--- src/rtl/alu_exec_unit.sv ---
// Handshaked WIDTH-bit ALU whose results return in order through a response FIFO.
// Optional feature macro ALU_OVERFLOW_EN adds a stored signed-overflow flag and the rsp_overflow port.
module alu_exec_unit #(
    parameter int WIDTH      = 4,
    parameter int FIFO_DEPTH = 4
) (
    input  logic             clk,
    input  logic             rst_n,
    input  logic             req_valid,
    output logic             req_ready,
    input  logic [WIDTH-1:0] req_a,
    input  logic [WIDTH-1:0] req_b,
    input  logic [2:0]       req_sel,
    output logic             rsp_valid,
    input  logic             rsp_ready,
    output logic [WIDTH-1:0] rsp_result,
    output logic             rsp_carry,
`ifdef ALU_OVERFLOW_EN
    output logic             rsp_overflow,
`endif
    output logic             rsp_zero
);

    localparam int PW = $clog2(FIFO_DEPTH);
`ifdef ALU_OVERFLOW_EN
    localparam int EW = WIDTH + 3;
`else
    localparam int EW = WIDTH + 2;
`endif
    localparam logic [PW:0] FULL_COUNT = (PW+1)'(FIFO_DEPTH);

    logic [WIDTH:0]   w_sum;
    logic [WIDTH:0]   w_diff;
    logic [WIDTH-1:0] w_result;
    logic             w_carry;
    logic             w_zero;
    logic [EW-1:0]    w_entry;
    logic [EW-1:0]    w_head;
    logic             w_push;
    logic             w_pop;

    logic [EW-1:0]    r_mem [FIFO_DEPTH];
    logic [PW-1:0]    r_wr_ptr;
    logic [PW-1:0]    r_rd_ptr;
    logic [PW:0]      r_count;

    assign w_sum  = {1'b0, req_a} + {1'b0, req_b};
    assign w_diff = {1'b0, req_a} - {1'b0, req_b};

    // The top bit of the extended difference is the borrow, so carry is its inverse.
    always_comb begin
        w_result = '0;
        w_carry  = 1'b0;
        case (req_sel)
            3'b000: begin
                w_result = w_sum[WIDTH-1:0];
                w_carry  = w_sum[WIDTH];
            end
            3'b001: begin
                w_result = w_diff[WIDTH-1:0];
                w_carry  = ~w_diff[WIDTH];
            end
            3'b010: w_result = req_a & req_b;
            3'b011: w_result = req_a | req_b;
            3'b100: w_result = req_a ^ req_b;
            3'b101: w_result = ~req_a;
            3'b110: begin
                w_result = {req_a[WIDTH-2:0], 1'b0};
                w_carry  = req_a[WIDTH-1];
            end
            3'b111: begin
                w_result = {1'b0, req_a[WIDTH-1:1]};
                w_carry  = req_a[0];
            end
        endcase
    end

    assign w_zero = (w_result == '0);

`ifdef ALU_OVERFLOW_EN
    logic w_overflow;

    always_comb begin
        w_overflow = 1'b0;
        if (req_sel == 3'b000)
            w_overflow = (req_a[WIDTH-1] == req_b[WIDTH-1]) && (w_result[WIDTH-1] != req_a[WIDTH-1]);
        else if (req_sel == 3'b001)
            w_overflow = (req_a[WIDTH-1] != req_b[WIDTH-1]) && (w_result[WIDTH-1] != req_a[WIDTH-1]);
    end

    assign w_entry      = {w_result, w_carry, w_zero, w_overflow};
    assign rsp_overflow = w_head[0];
`else
    assign w_entry = {w_result, w_carry, w_zero};
`endif

    assign req_ready = (r_count != FULL_COUNT);
    assign rsp_valid = (r_count != '0);
    assign w_push    = req_valid & req_ready;
    assign w_pop     = rsp_valid & rsp_ready;

    assign w_head     = r_mem[r_rd_ptr];
    assign rsp_result = w_head[EW-1 -: WIDTH];
    assign rsp_carry  = w_head[EW-WIDTH-1];
    assign rsp_zero   = w_head[EW-WIDTH-2];

    // Storage is cleared on reset so the head reads as zero until the first push.
    always_ff @(posedge clk or negedge rst_n) begin
        if (!rst_n) begin
            r_wr_ptr <= '0;
            r_rd_ptr <= '0;
            r_count  <= '0;
            for (int i = 0; i < FIFO_DEPTH; i++)
                r_mem[i] <= '0;
        end else begin
            if (w_push) begin
                r_mem[r_wr_ptr] <= w_entry;
                r_wr_ptr        <= r_wr_ptr + 1'b1;
            end
            if (w_pop)
                r_rd_ptr <= r_rd_ptr + 1'b1;
            case ({w_push, w_pop})
                2'b10:   r_count <= r_count + 1'b1;
                2'b01:   r_count <= r_count - 1'b1;
                default: r_count <= r_count;
            endcase
        end
    end

endmodule

--- config.mk ---
export PLATFORM = ihp-sg13g2
export DESIGN_NAME = alu_exec_unit
export DESIGN_NICKNAME = d
export VERILOG_FILES = /design/src/rtl/alu_exec_unit.sv
export SDC_FILE = /design/constraint.sdc
export NUM_CORES = 1
export LEC_CHECK = 0
export BUFFER_PORTS_ARGS = -buffer_cell sg13g2_buf_2
export CAP_MARGIN = 40
export CORE_MARGIN = 20
export CORE_UTILIZATION = 59
export DETAILED_ROUTE_END_ITERATION = 10
export GPL_ROUTABILITY_DRIVEN = 0
export PLACE_DENSITY = 0.81
export RECOVER_POWER = 100
export SYNTH_ARGS = -nofsm -noshare
export SYNTH_HDL_FRONTEND = slang
export SYNTH_SLANG_ARGS = --single-unit
--- constraint.sdc ---
create_clock -name clk -period 1.3 [get_ports clk]
set_input_delay 0.13 -clock clk [delete_from_list [all_inputs] [get_ports clk]]
set_output_delay 0.13 -clock clk [all_outputs]
set_load 0.005 [all_outputs]
==> flow_summary.json, run 1 <==
{
  "taps": 0,
  "whs_ns": 0.155,
  "post-route-drc-count": 0,
  "relSlewSlack": 0.856,
  "ys_types": 34,
  "clk_pin_slew_ns": 0.04,
  "rows": 20,
  "worstSetupPathType": "flop to output pin",
  "tightest_slew_ns": 0.361,
  "first_pass_iters": 4,
  "finalSetupViolCount": 0,
  "ios": 23,
  "synth_warnings": 1,
  "synth_comb_area_leader": "simple AND/OR/NAND/NOR gates",
  "nets": 276,
  "die_w_um": 119,
  "area_growth_pct": 10.7,
  "synth_area_um2": 3700,
  "track_usage": 0.0613,
  "cap_violations": 0,
  "numCtsBuffers": 9,
  "antenna_cells": 0,
  "top_layer": "Metal4",
  "grt_pass1_wl_um": 9860,
  "synth-main-ff-cell": "dfrbpq_1",
  "routedWlPerCell_um": 22.3,
  "synth_mux_area_frac": 0.171,
  "grt_overflow": 0,
  "htreeDepth": 3,
  "fin_crit_ns": 1.18,
  "drt-initial-drc-count": 73,
  "placed_area_um2": 3980,
  "critPathRequiredTime_ns": 1.17,
  "start_util": 0.622,
  "hp-class": "input port to flop",
  "cts_hold_buffers": 0,
  "cts.sinks": 31,
  "port-buffer-count": 22,
  "drive_above_1_share": 0.146,
  "synth_top_area_share": 0.410,
  "dp_hpwl_um": 4690,
  "slew_violations": 0,
  "outcome": "finished clean",
  "cts_setup_buffers": 0,
  "wl_metal4_um": 176,
  "syn_inst": 214,
  "die_height_um": 119,
  "report.final.hold_viol_count": 0,
  "die-area_um2": 14200,
  "period_share": 0.907,
  "yosys.area_share.simple": 0.195,
  "synth.avg_cell_area_um2": 17.3,
  "cp.arrival_ns": 1.05,
  "rsz0062_at_grt": "no",
  "ctsResizeCount": 0,
  "clockBufferDepth": 2,
  "syn_nets": 229,
  "leakage_nw": 142,
  "synthXorXnorAreaFrac": 0.0510,
  "metal2_length_um": 3180,
  "skew_ns": 0.00247,
  "ir_drop_mv": 3.48,
  "yosysSeqAreaShare": 0.410,
  "synth_compound_area_frac": 0.106,
  "total_power_mw": 3.65,
  "grt_antenna_before_repair": 0,
  "synth_area_leaders": "dfrbpq_1 (41%), mux2_1 (8.8%), mux4_1 (6.2%), o21ai_1 (4.7%), a21oi_1 (3.2%)",
  "antenna_left": 0,
  "grt_max_degree": 9,
  "wl_metal3_um": 2450,
  "insertion_delay_ns": 0.21,
  "grt_pass1_vias": 1734,
  "wirelength_um": 5810,
  "vias": 1624,
  "setup_tns_ns": 0,
  "drv_fanout": 0,
  "crit_path_end_kind": "output pin",
  "synth.largest_area_cell": "dfrbpq_1",
  "vias_per_cell": 6.25,
  "max_freq_mhz": 848,
  "startpoint_type": "flop",
  "ys_seq_elements": 31,
  "yosys-top-cells-count": "dfrbpq_1 (31), o21ai_1 (19), mux2_1 (18)",
  "core_um2": 5950,
  "final_area_um2": 4100,
  "cts_tree": "built",
  "path_max_fanout": 8,
  "cts_root_buffer": "buf_4",
  "power_density_nw_per_um2": 891,
  "synth.most_common_cell": "dfrbpq_1"
}
critical path, stage by stage, from the launching register on:
cell      delay (ns)
dfrbpq_1        0.41
mux4_1          0.34
buf_1           0.09
placed cells by master, fill, tap and decap left out:
master	Yosys	routed
a21oi_1	13	13
a21oi_2	1	1
a221oi_1	3	3
a22oi_1	4	4
and2_1	4	4
and3_1	1	1
and4_1	1	1
buf_1	2	32
buf_2	5	15
buf_4	5	9
buf_8	3	4
dfrbpq_1	31	31
inv_1	8	9
mux2_1	18	18
mux2_2	4	4
mux4_1	6	6
nand2_1	15	15
nand2_2	1	1
nand2b_1	8	8
nand3_1	11	11
nand3b_1	2	2
nand4_1	4	4
nor2_1	12	12
nor2b_1	7	6
nor2b_2	0	1
nor3_1	4	4
nor4_1	1	1
nor4_2	1	1
o21ai_1	19	19
or2_1	4	5
or3_2	1	1
or4_2	1	1
xnor2_1	8	8
xor2_1	5	5
state kept, by name, summed over array words and instances, names as in the netlist:
register,cells
r_count,3
r_wr_ptr,2
r_rd_ptr,2
r_mem,24
through the flow:
step                 util  setup slack, ns  std cells
finish              0.689            0.120        260
global route        0.689           0.0324        260
CTS                 0.691           0.0710        260
detailed placement  0.669           0.0101        250
global placement    0.669           0.0303        250
floorplan               -            0.154        214
metal layers:
layer / global-route usage / vias to the layer above
Metal1: - / 879
Metal2: 0.160 / 703
Metal3: 0.0935 / 42
Metal4: 0 / 0
Metal5: 0 / -
layout make-up:
cell class                      instances  area (um2)
Inverter                                8        43.5
Multi-Input combinational cell        160        1940
Clock inverter                          1        5.44
Timing Repair Buffer                   51         463
Clock buffer                            9         131
Sequential cell                        31        1520
Fill cell                             282        1850
where the power goes:
group	switching, mW	total [mW]	internal [mW]
clock	0.202	0.456	0.254
combinational	0.366	1.04	0.671
sequential	0.244	2.16	1.91
cells by family (layout without fill, tap and decap cells):
family,count (synthesis),in the layout
buffers and inverters,23,69
muxes,28,28
and+or+nand+nor,79,79
AOI/OAI and AO/OA,40,40
DFF,31,31
xor gates and xnor gates,13,13
final timing paths:
path	from	end	slack, ns	depth (start not counted)
min	rsp_ready	r_rd_ptr[1]	0.15	3
max	r_rd_ptr[0]	rsp_zero	0.12	2
max in group asynchronous	rst_n	r_mem[17]	0.82	2
min reg2reg	r_mem[14]	r_mem[14]	0.29	2
max reg2reg	r_count[1]	r_mem[4]	0.17	6
min in group asynchronous	rst_n	r_rd_ptr[1]	0.20	1
Note: power is estimated with default switching activity, not from simulation.
==> inputs of run 2 (changes only) <==
- CORE_ASPECT_RATIO: not set -> 0.8
- clock period: 1.3 -> 1.15 ns (I/O delays scaled with it)
==> run 2 against run 1 <==
Effect of this change:
- utilization increased by 3.1 points
- non-clock buffer count increased by 33
- die area increased by 0.28%
- clock power increased by 16%
- combinational power increased by 27%
- clock-buffer cell count unchanged
- register-to-register slack got worse by 0.09 ns
- routed wire length increased by 17%
- flip-flop and latch count unchanged
- clock skew increased by 0.0011 ns
- critical path depth increased by 6
- first-iteration DRC count decreased by 14%
- highest routed layer unchanged
==> flow_summary.json, run 2 (synthesis gave the netlist of run 1 again) <==
{
  "slew_violations": 0,
  "final_common_cell": "buf_1",
  "drt-initial-drc-count": 63,
  "total_power_mw": 4.23,
  "routedWlPerCell_um": 23.3,
  "final_cell_mix": "buf_1 (60), dfrbpq_1 (31), o21ai_1 (19), buf_2 (19), mux2_1 (18)",
  "cts_root_buffer": "buf_4",
  "core_um2": 6010,
  "cap_violations": 0,
  "leakage_nw": 130,
  "max_stage_delay_ns": 0.19,
  "worstSetupPathType": "input port to flop",
  "period_share": 0.930,
  "regMostFlops": "r_mem",
  "ir_drop_mv": 4.53,
  "die_height_um": 111,
  "rsz0062_at_grt": "no",
  "grt_pass1_vias": 1876,
  "ios": 23,
  "power_density_nw_per_um2": 978,
  "nets": 309,
  "vias_per_cell": 6.10,
  "hp-class": "input port to flop",
  "start_util": 0.616,
  "grt_pass1_wl_um": 11300,
  "holdPathStages": 3,
  "die_w_um": 129,
  "first_pass_iters": 4,
  "whs_endpoint": "r_count[1]",
  "area_growth_pct": 16.9,
  "outcome": "finished clean",
  "tightest_slew_ns": 0.228,
  "critical-path-slowest-cell": "nor4_2",
  "cts_hold_buffers": 0,
  "cts_setup_buffers": 0,
  "finalSetupViolCount": 0,
  "critPathLaunch": "req_a[1]",
  "drive_above_1_share": 0.140,
  "clk_pin_slew_ns": 0.04,
  "holdCritStartpoint": "rsp_ready",
  "final_util": 0.720,
  "critical_path.cell_chain": "buf_2 -> buf_8 -> nand3_1 -> and3_1 -> or4_2 -> nand4_1 -> nor4_2 -> mux2_1",
  "fin_crit_ns": 1.07,
  "port-buffer-count": 22,
  "crit_path_end_kind": "flop",
  "report.final.hold_viol_count": 0,
  "max_freq_mhz": 935,
  "drv_fanout": 0,
  "track_usage": 0.0710,
  "skew_ns": 0.00354,
  "worstReg2RegEnd": "r_mem[16]",
  "largest_reg_flops": 24,
  "post-route-drc-count": 0,
  "reg_top3": "r_mem x24, r_count x3",
  "clockBufferDepth": 2,
  "dp_hpwl_um": 5340,
  "antenna_cells": 0,
  "wirelength_um": 6820,
  "die-area_um2": 14300,
  "cts_tree": "built",
  "cts.sinks": 31,
  "rr_startpoint": "r_count[0]",
  "r2r_cells": 5,
  "htreeDepth": 3,
  "cp.arrival_ns": 1.17,
  "grt_antenna_before_repair": 0,
  "rows": 18,
  "critPathRequiredTime_ns": 1.25,
  "path_max_fanout": 7,
  "startpoint_type": "input port",
  "grt_max_degree": 9,
  "ctsResizeCount": 0,
  "vias": 1787,
  "insertion_delay_ns": 0.21,
  "r2r_setup_slack_ns": 0.08,
  "relSlewSlack": 0.909,
  "numCtsBuffers": 9,
  "grt_overflow": 0,
  "antenna_left": 0,
  "taps": 0
}
-- run 2: changes by cell type in the layout (fill, tap and decap cells not counted), sizes merged --
cell	delta
buf	+33
-- run 2: stage by stage --
stage	cells	area (um2)	worst slack [ns]	TNS [ns]	hold WS, ns
3_5_place_dp	281	4190	-0.161	-1.64	0.278
3_3_place_gp	281	4190	-0.124	-1.10	0.273
4_1_cts	291	4330	0.0483	0	0.132
6_report	293	4330	0.0806	0	0.156
2_1_floorplan	214	3700	0.0193	0	0.212
5_1_grt	293	4330	0.00794	0	0.150
-- run 2: critical path: cells and delay by family --
family | cells | cell delay [ns]
mux | 1 | 0.15
simple gates | 5 | 0.72
buf+inv | 2 | 0.19
-- run 2: how the worst max path moves through the flow --
stage	slack [ns]	end
2_1_floorplan	0.02	r_mem[0]
3_5_place_dp	-0.16	r_mem[0]
4_1_cts	0.05	r_mem[0]
6_report	0.08	r_mem[0]
3_3_place_gp	-0.12	r_mem[18]
5_1_grt	0.008	r_mem[0]
-- run 2: area by class of cell --
| type | count | area (um2) |
|---|---|---|
| Timing Repair Buffer | 84 | 699 |
| Fill cell | 292 | 1680 |
| Sequential cell | 31 | 1520 |
| Inverter | 8 | 43.5 |
| Clock buffer | 9 | 131 |
| Multi-Input combinational cell | 160 | 1930 |
| Clock inverter | 1 | 5.44 |
-- run 2: per-layer routing --
| layer | track usage | vias to the layer above | routed length (um) |
|---|---|---|---|
| Metal3 | 0.119 | 29 | 3100 |
| Metal2 | 0.170 | 814 | 3630 |
| Metal4 | 0 | 0 | 96 |
| Metal1 | - | 944 | - |
| Metal5 | 0 | - | 0 |
-- run 2: report_power, final --
group | internal (mW) | total, mW | switching [mW]
Clock | 0.288 | 0.530 | 0.242
Sequential | 2.16 | 2.38 | 0.215
Combinational | 0.795 | 1.32 | 0.530
Total | 3.25 | 4.23 | 0.988
==> inputs of run 3 (changes only) <==
- REMOVE_ABC_BUFFERS: not set -> 1
- clock period: 1.15 -> 1 ns (I/O delays scaled with it)
==> run 3 against run 2 <==
Effect of this change:
- the run now ends with negative setup slack unresolved
- critical path depth decreased by 1
- largest power group unchanged
- worst hold slack improved by 0.014 ns
- combinational power increased by 38%
- via count increased by 19%
- sequential power increased by 17%
- clock power increased by 17%
==> flow_summary.json, run 3 (synthesis gave the netlist of run 1 again) <==
{
  "rsz0062_at_grt": "yes",
  "area_growth_pct": 28.1,
  "outcome": "finished, violations left",
  "wirelength_um": 8930,
  "setup_tns_ns": -0.828,
  "pre_cts_ws_ns": -0.259,
  "slew_violations": 0,
  "numCtsBuffers": 9,
  "rows": 18,
  "vias": 2126,
  "final_common_cell": "buf_1",
  "critPathRequiredTime_ns": 1.10,
  "regMostFlops": "r_mem",
  "drt-initial-drc-count": 166,
  "ir_drop_mv": 7.74,
  "filler_cell_count": 217,
  "vias_per_cell": 6.88,
  "relSlewSlack": 0.887,
  "leakage_nw": 123,
  "insertion_delay_ns": 0.22,
  "reg_top3": "r_mem x24, r_count x3",
  "period_share": 1.09,
  "p_sw_frac": 0.254,
  "post-route-drc-count": 0,
  "core_um2": 6010,
  "skew_ns": 0.00345,
  "clockBufferDepth": 2,
  "p_clk_frac": 0.119,
  "clk_pin_slew_ns": 0.04,
  "postLayoutSetupSlackWorst_ns": -0.0900,
  "taps": 0,
  "port-buffer-count": 22,
  "start_util": 0.616,
  "die_height_um": 111,
  "cts.sinks": 31,
  "path_max_fanout": 7,
  "violations": "negative setup slack",
  "ios": 23,
  "die-area_um2": 14300,
  "power_density_nw_per_um2": 1100,
  "nets": 325,
  "die_w_um": 129,
  "first_pass_iters": 4,
  "p_comb_frac": 0.348,
  "largest_reg_flops": 24,
  "final_util": 0.789,
  "grt_antenna_before_repair": 0,
  "antenna_left": 0,
  "sequentialPowerShare": 0.534,
  "max_freq_mhz": 917,
  "final_area_um2": 4740,
  "grt_max_degree": 9,
  "cts_root_buffer": "buf_4",
  "finalSetupViolCount": 20,
  "worstSetupPathType": "input port to flop",
  "grt_pass1_vias": 1888,
  "tightest_slew_ns": 0.284,
  "whs_ns": 0.170,
  "p_int_mw": 3.90,
  "cap_violations": 0,
  "drive_above_1_share": 0.239,
  "cp.arrival_ns": 1.19,
  "fin_crit_ns": 1.09,
  "final_cell_mix": "buf_1 (57), dfrbpq_1 (30), buf_2 (22), o21ai_1 (19), mux2_1 (18)",
  "dp_hpwl_um": 5370,
  "grt_overflow": 0,
  "grt_pass1_wl_um": 11900,
  "antenna_cells": 0,
  "drv_fanout": 0,
  "crit_path_end_kind": "flop",
  "switching_power_mw": 1.33,
  "hp-class": "input port to flop",
  "report.final.hold_viol_count": 0,
  "htreeDepth": 3,
  "placed_area_um2": 4250,
  "cts_tree": "built",
  "routedWlPerCell_um": 28.9,
  "track_usage": 0.0756,
  "startpoint_type": "input port"
}
## run 3: timing repair
item,in CTS,in global routing
setup buffers,1,11
gates resized for setup,16,30
pin swaps,9,20
hold buffers,0,0
setup endpoints to repair,14,26
## run 3: critical path, cell delays in order
cell and delay (ns):
buf_4 0.10, inv_1 0.05, a221oi_1 0.28, or3_2 0.20
a21oi_2 0.07, nor4_2 0.23, mux2_1 0.16
## run 3: layout make-up
type | count | area, um2 | share of cell area
clock buffers | 9 | 131 | 0.0275
clock inverters | 1 | 5.44 | 0.00115
inverters | 8 | 43.5 | 0.00918
multi-input cells | 160 | 1980 | 0.419
flip-flops and latches | 31 | 1520 | 0.321
repair buffers | 100 | 1060 | 0.223
## run 3: final timing paths
path                                  from         end  slack, ns  cells past startpoint
worst max-delay path              req_a[2]    r_mem[6]      -0.09                      7
worst min-delay path             rsp_ready  r_count[1]       0.17                      3
worst max register to register  r_count[2]  r_count[0]      -0.07                      6
worst min register to register   r_mem[14]   r_mem[14]       0.30                      2
max in group asynchronous            rst_n   r_mem[10]       0.50                      2
min in group asynchronous            rst_n   r_mem[13]       0.21                      1
## run 3: metal layers
layer	up-vias	wire length, um	track usage
Metal1	980	-	-
Metal2	968	4470	0.195
Metal3	176	3450	0.112
Metal4	2	995	0.00458
Metal5	-	20	0
## run 3: metrics by stage
stage | total power, mW | cells
6_report | 5.23 | 309
3_3_place_gp | 4.30 | 288
5_1_grt | 5.46 | 309
2_1_floorplan | 3.72 | 199
3_5_place_dp | 4.37 | 288
4_1_cts | 5.02 | 299
## run 3: power groups by stage
stage,combinational [mW],clock (mW),sequential [mW]
after detailed placement,1.60,0,2.77
after floorplan,0.986,0,2.74
after global placement,1.55,0,2.75
after CTS,1.64,0.616,2.76
final,1.82,0.621,2.79
after global routing,1.94,0.682,2.84
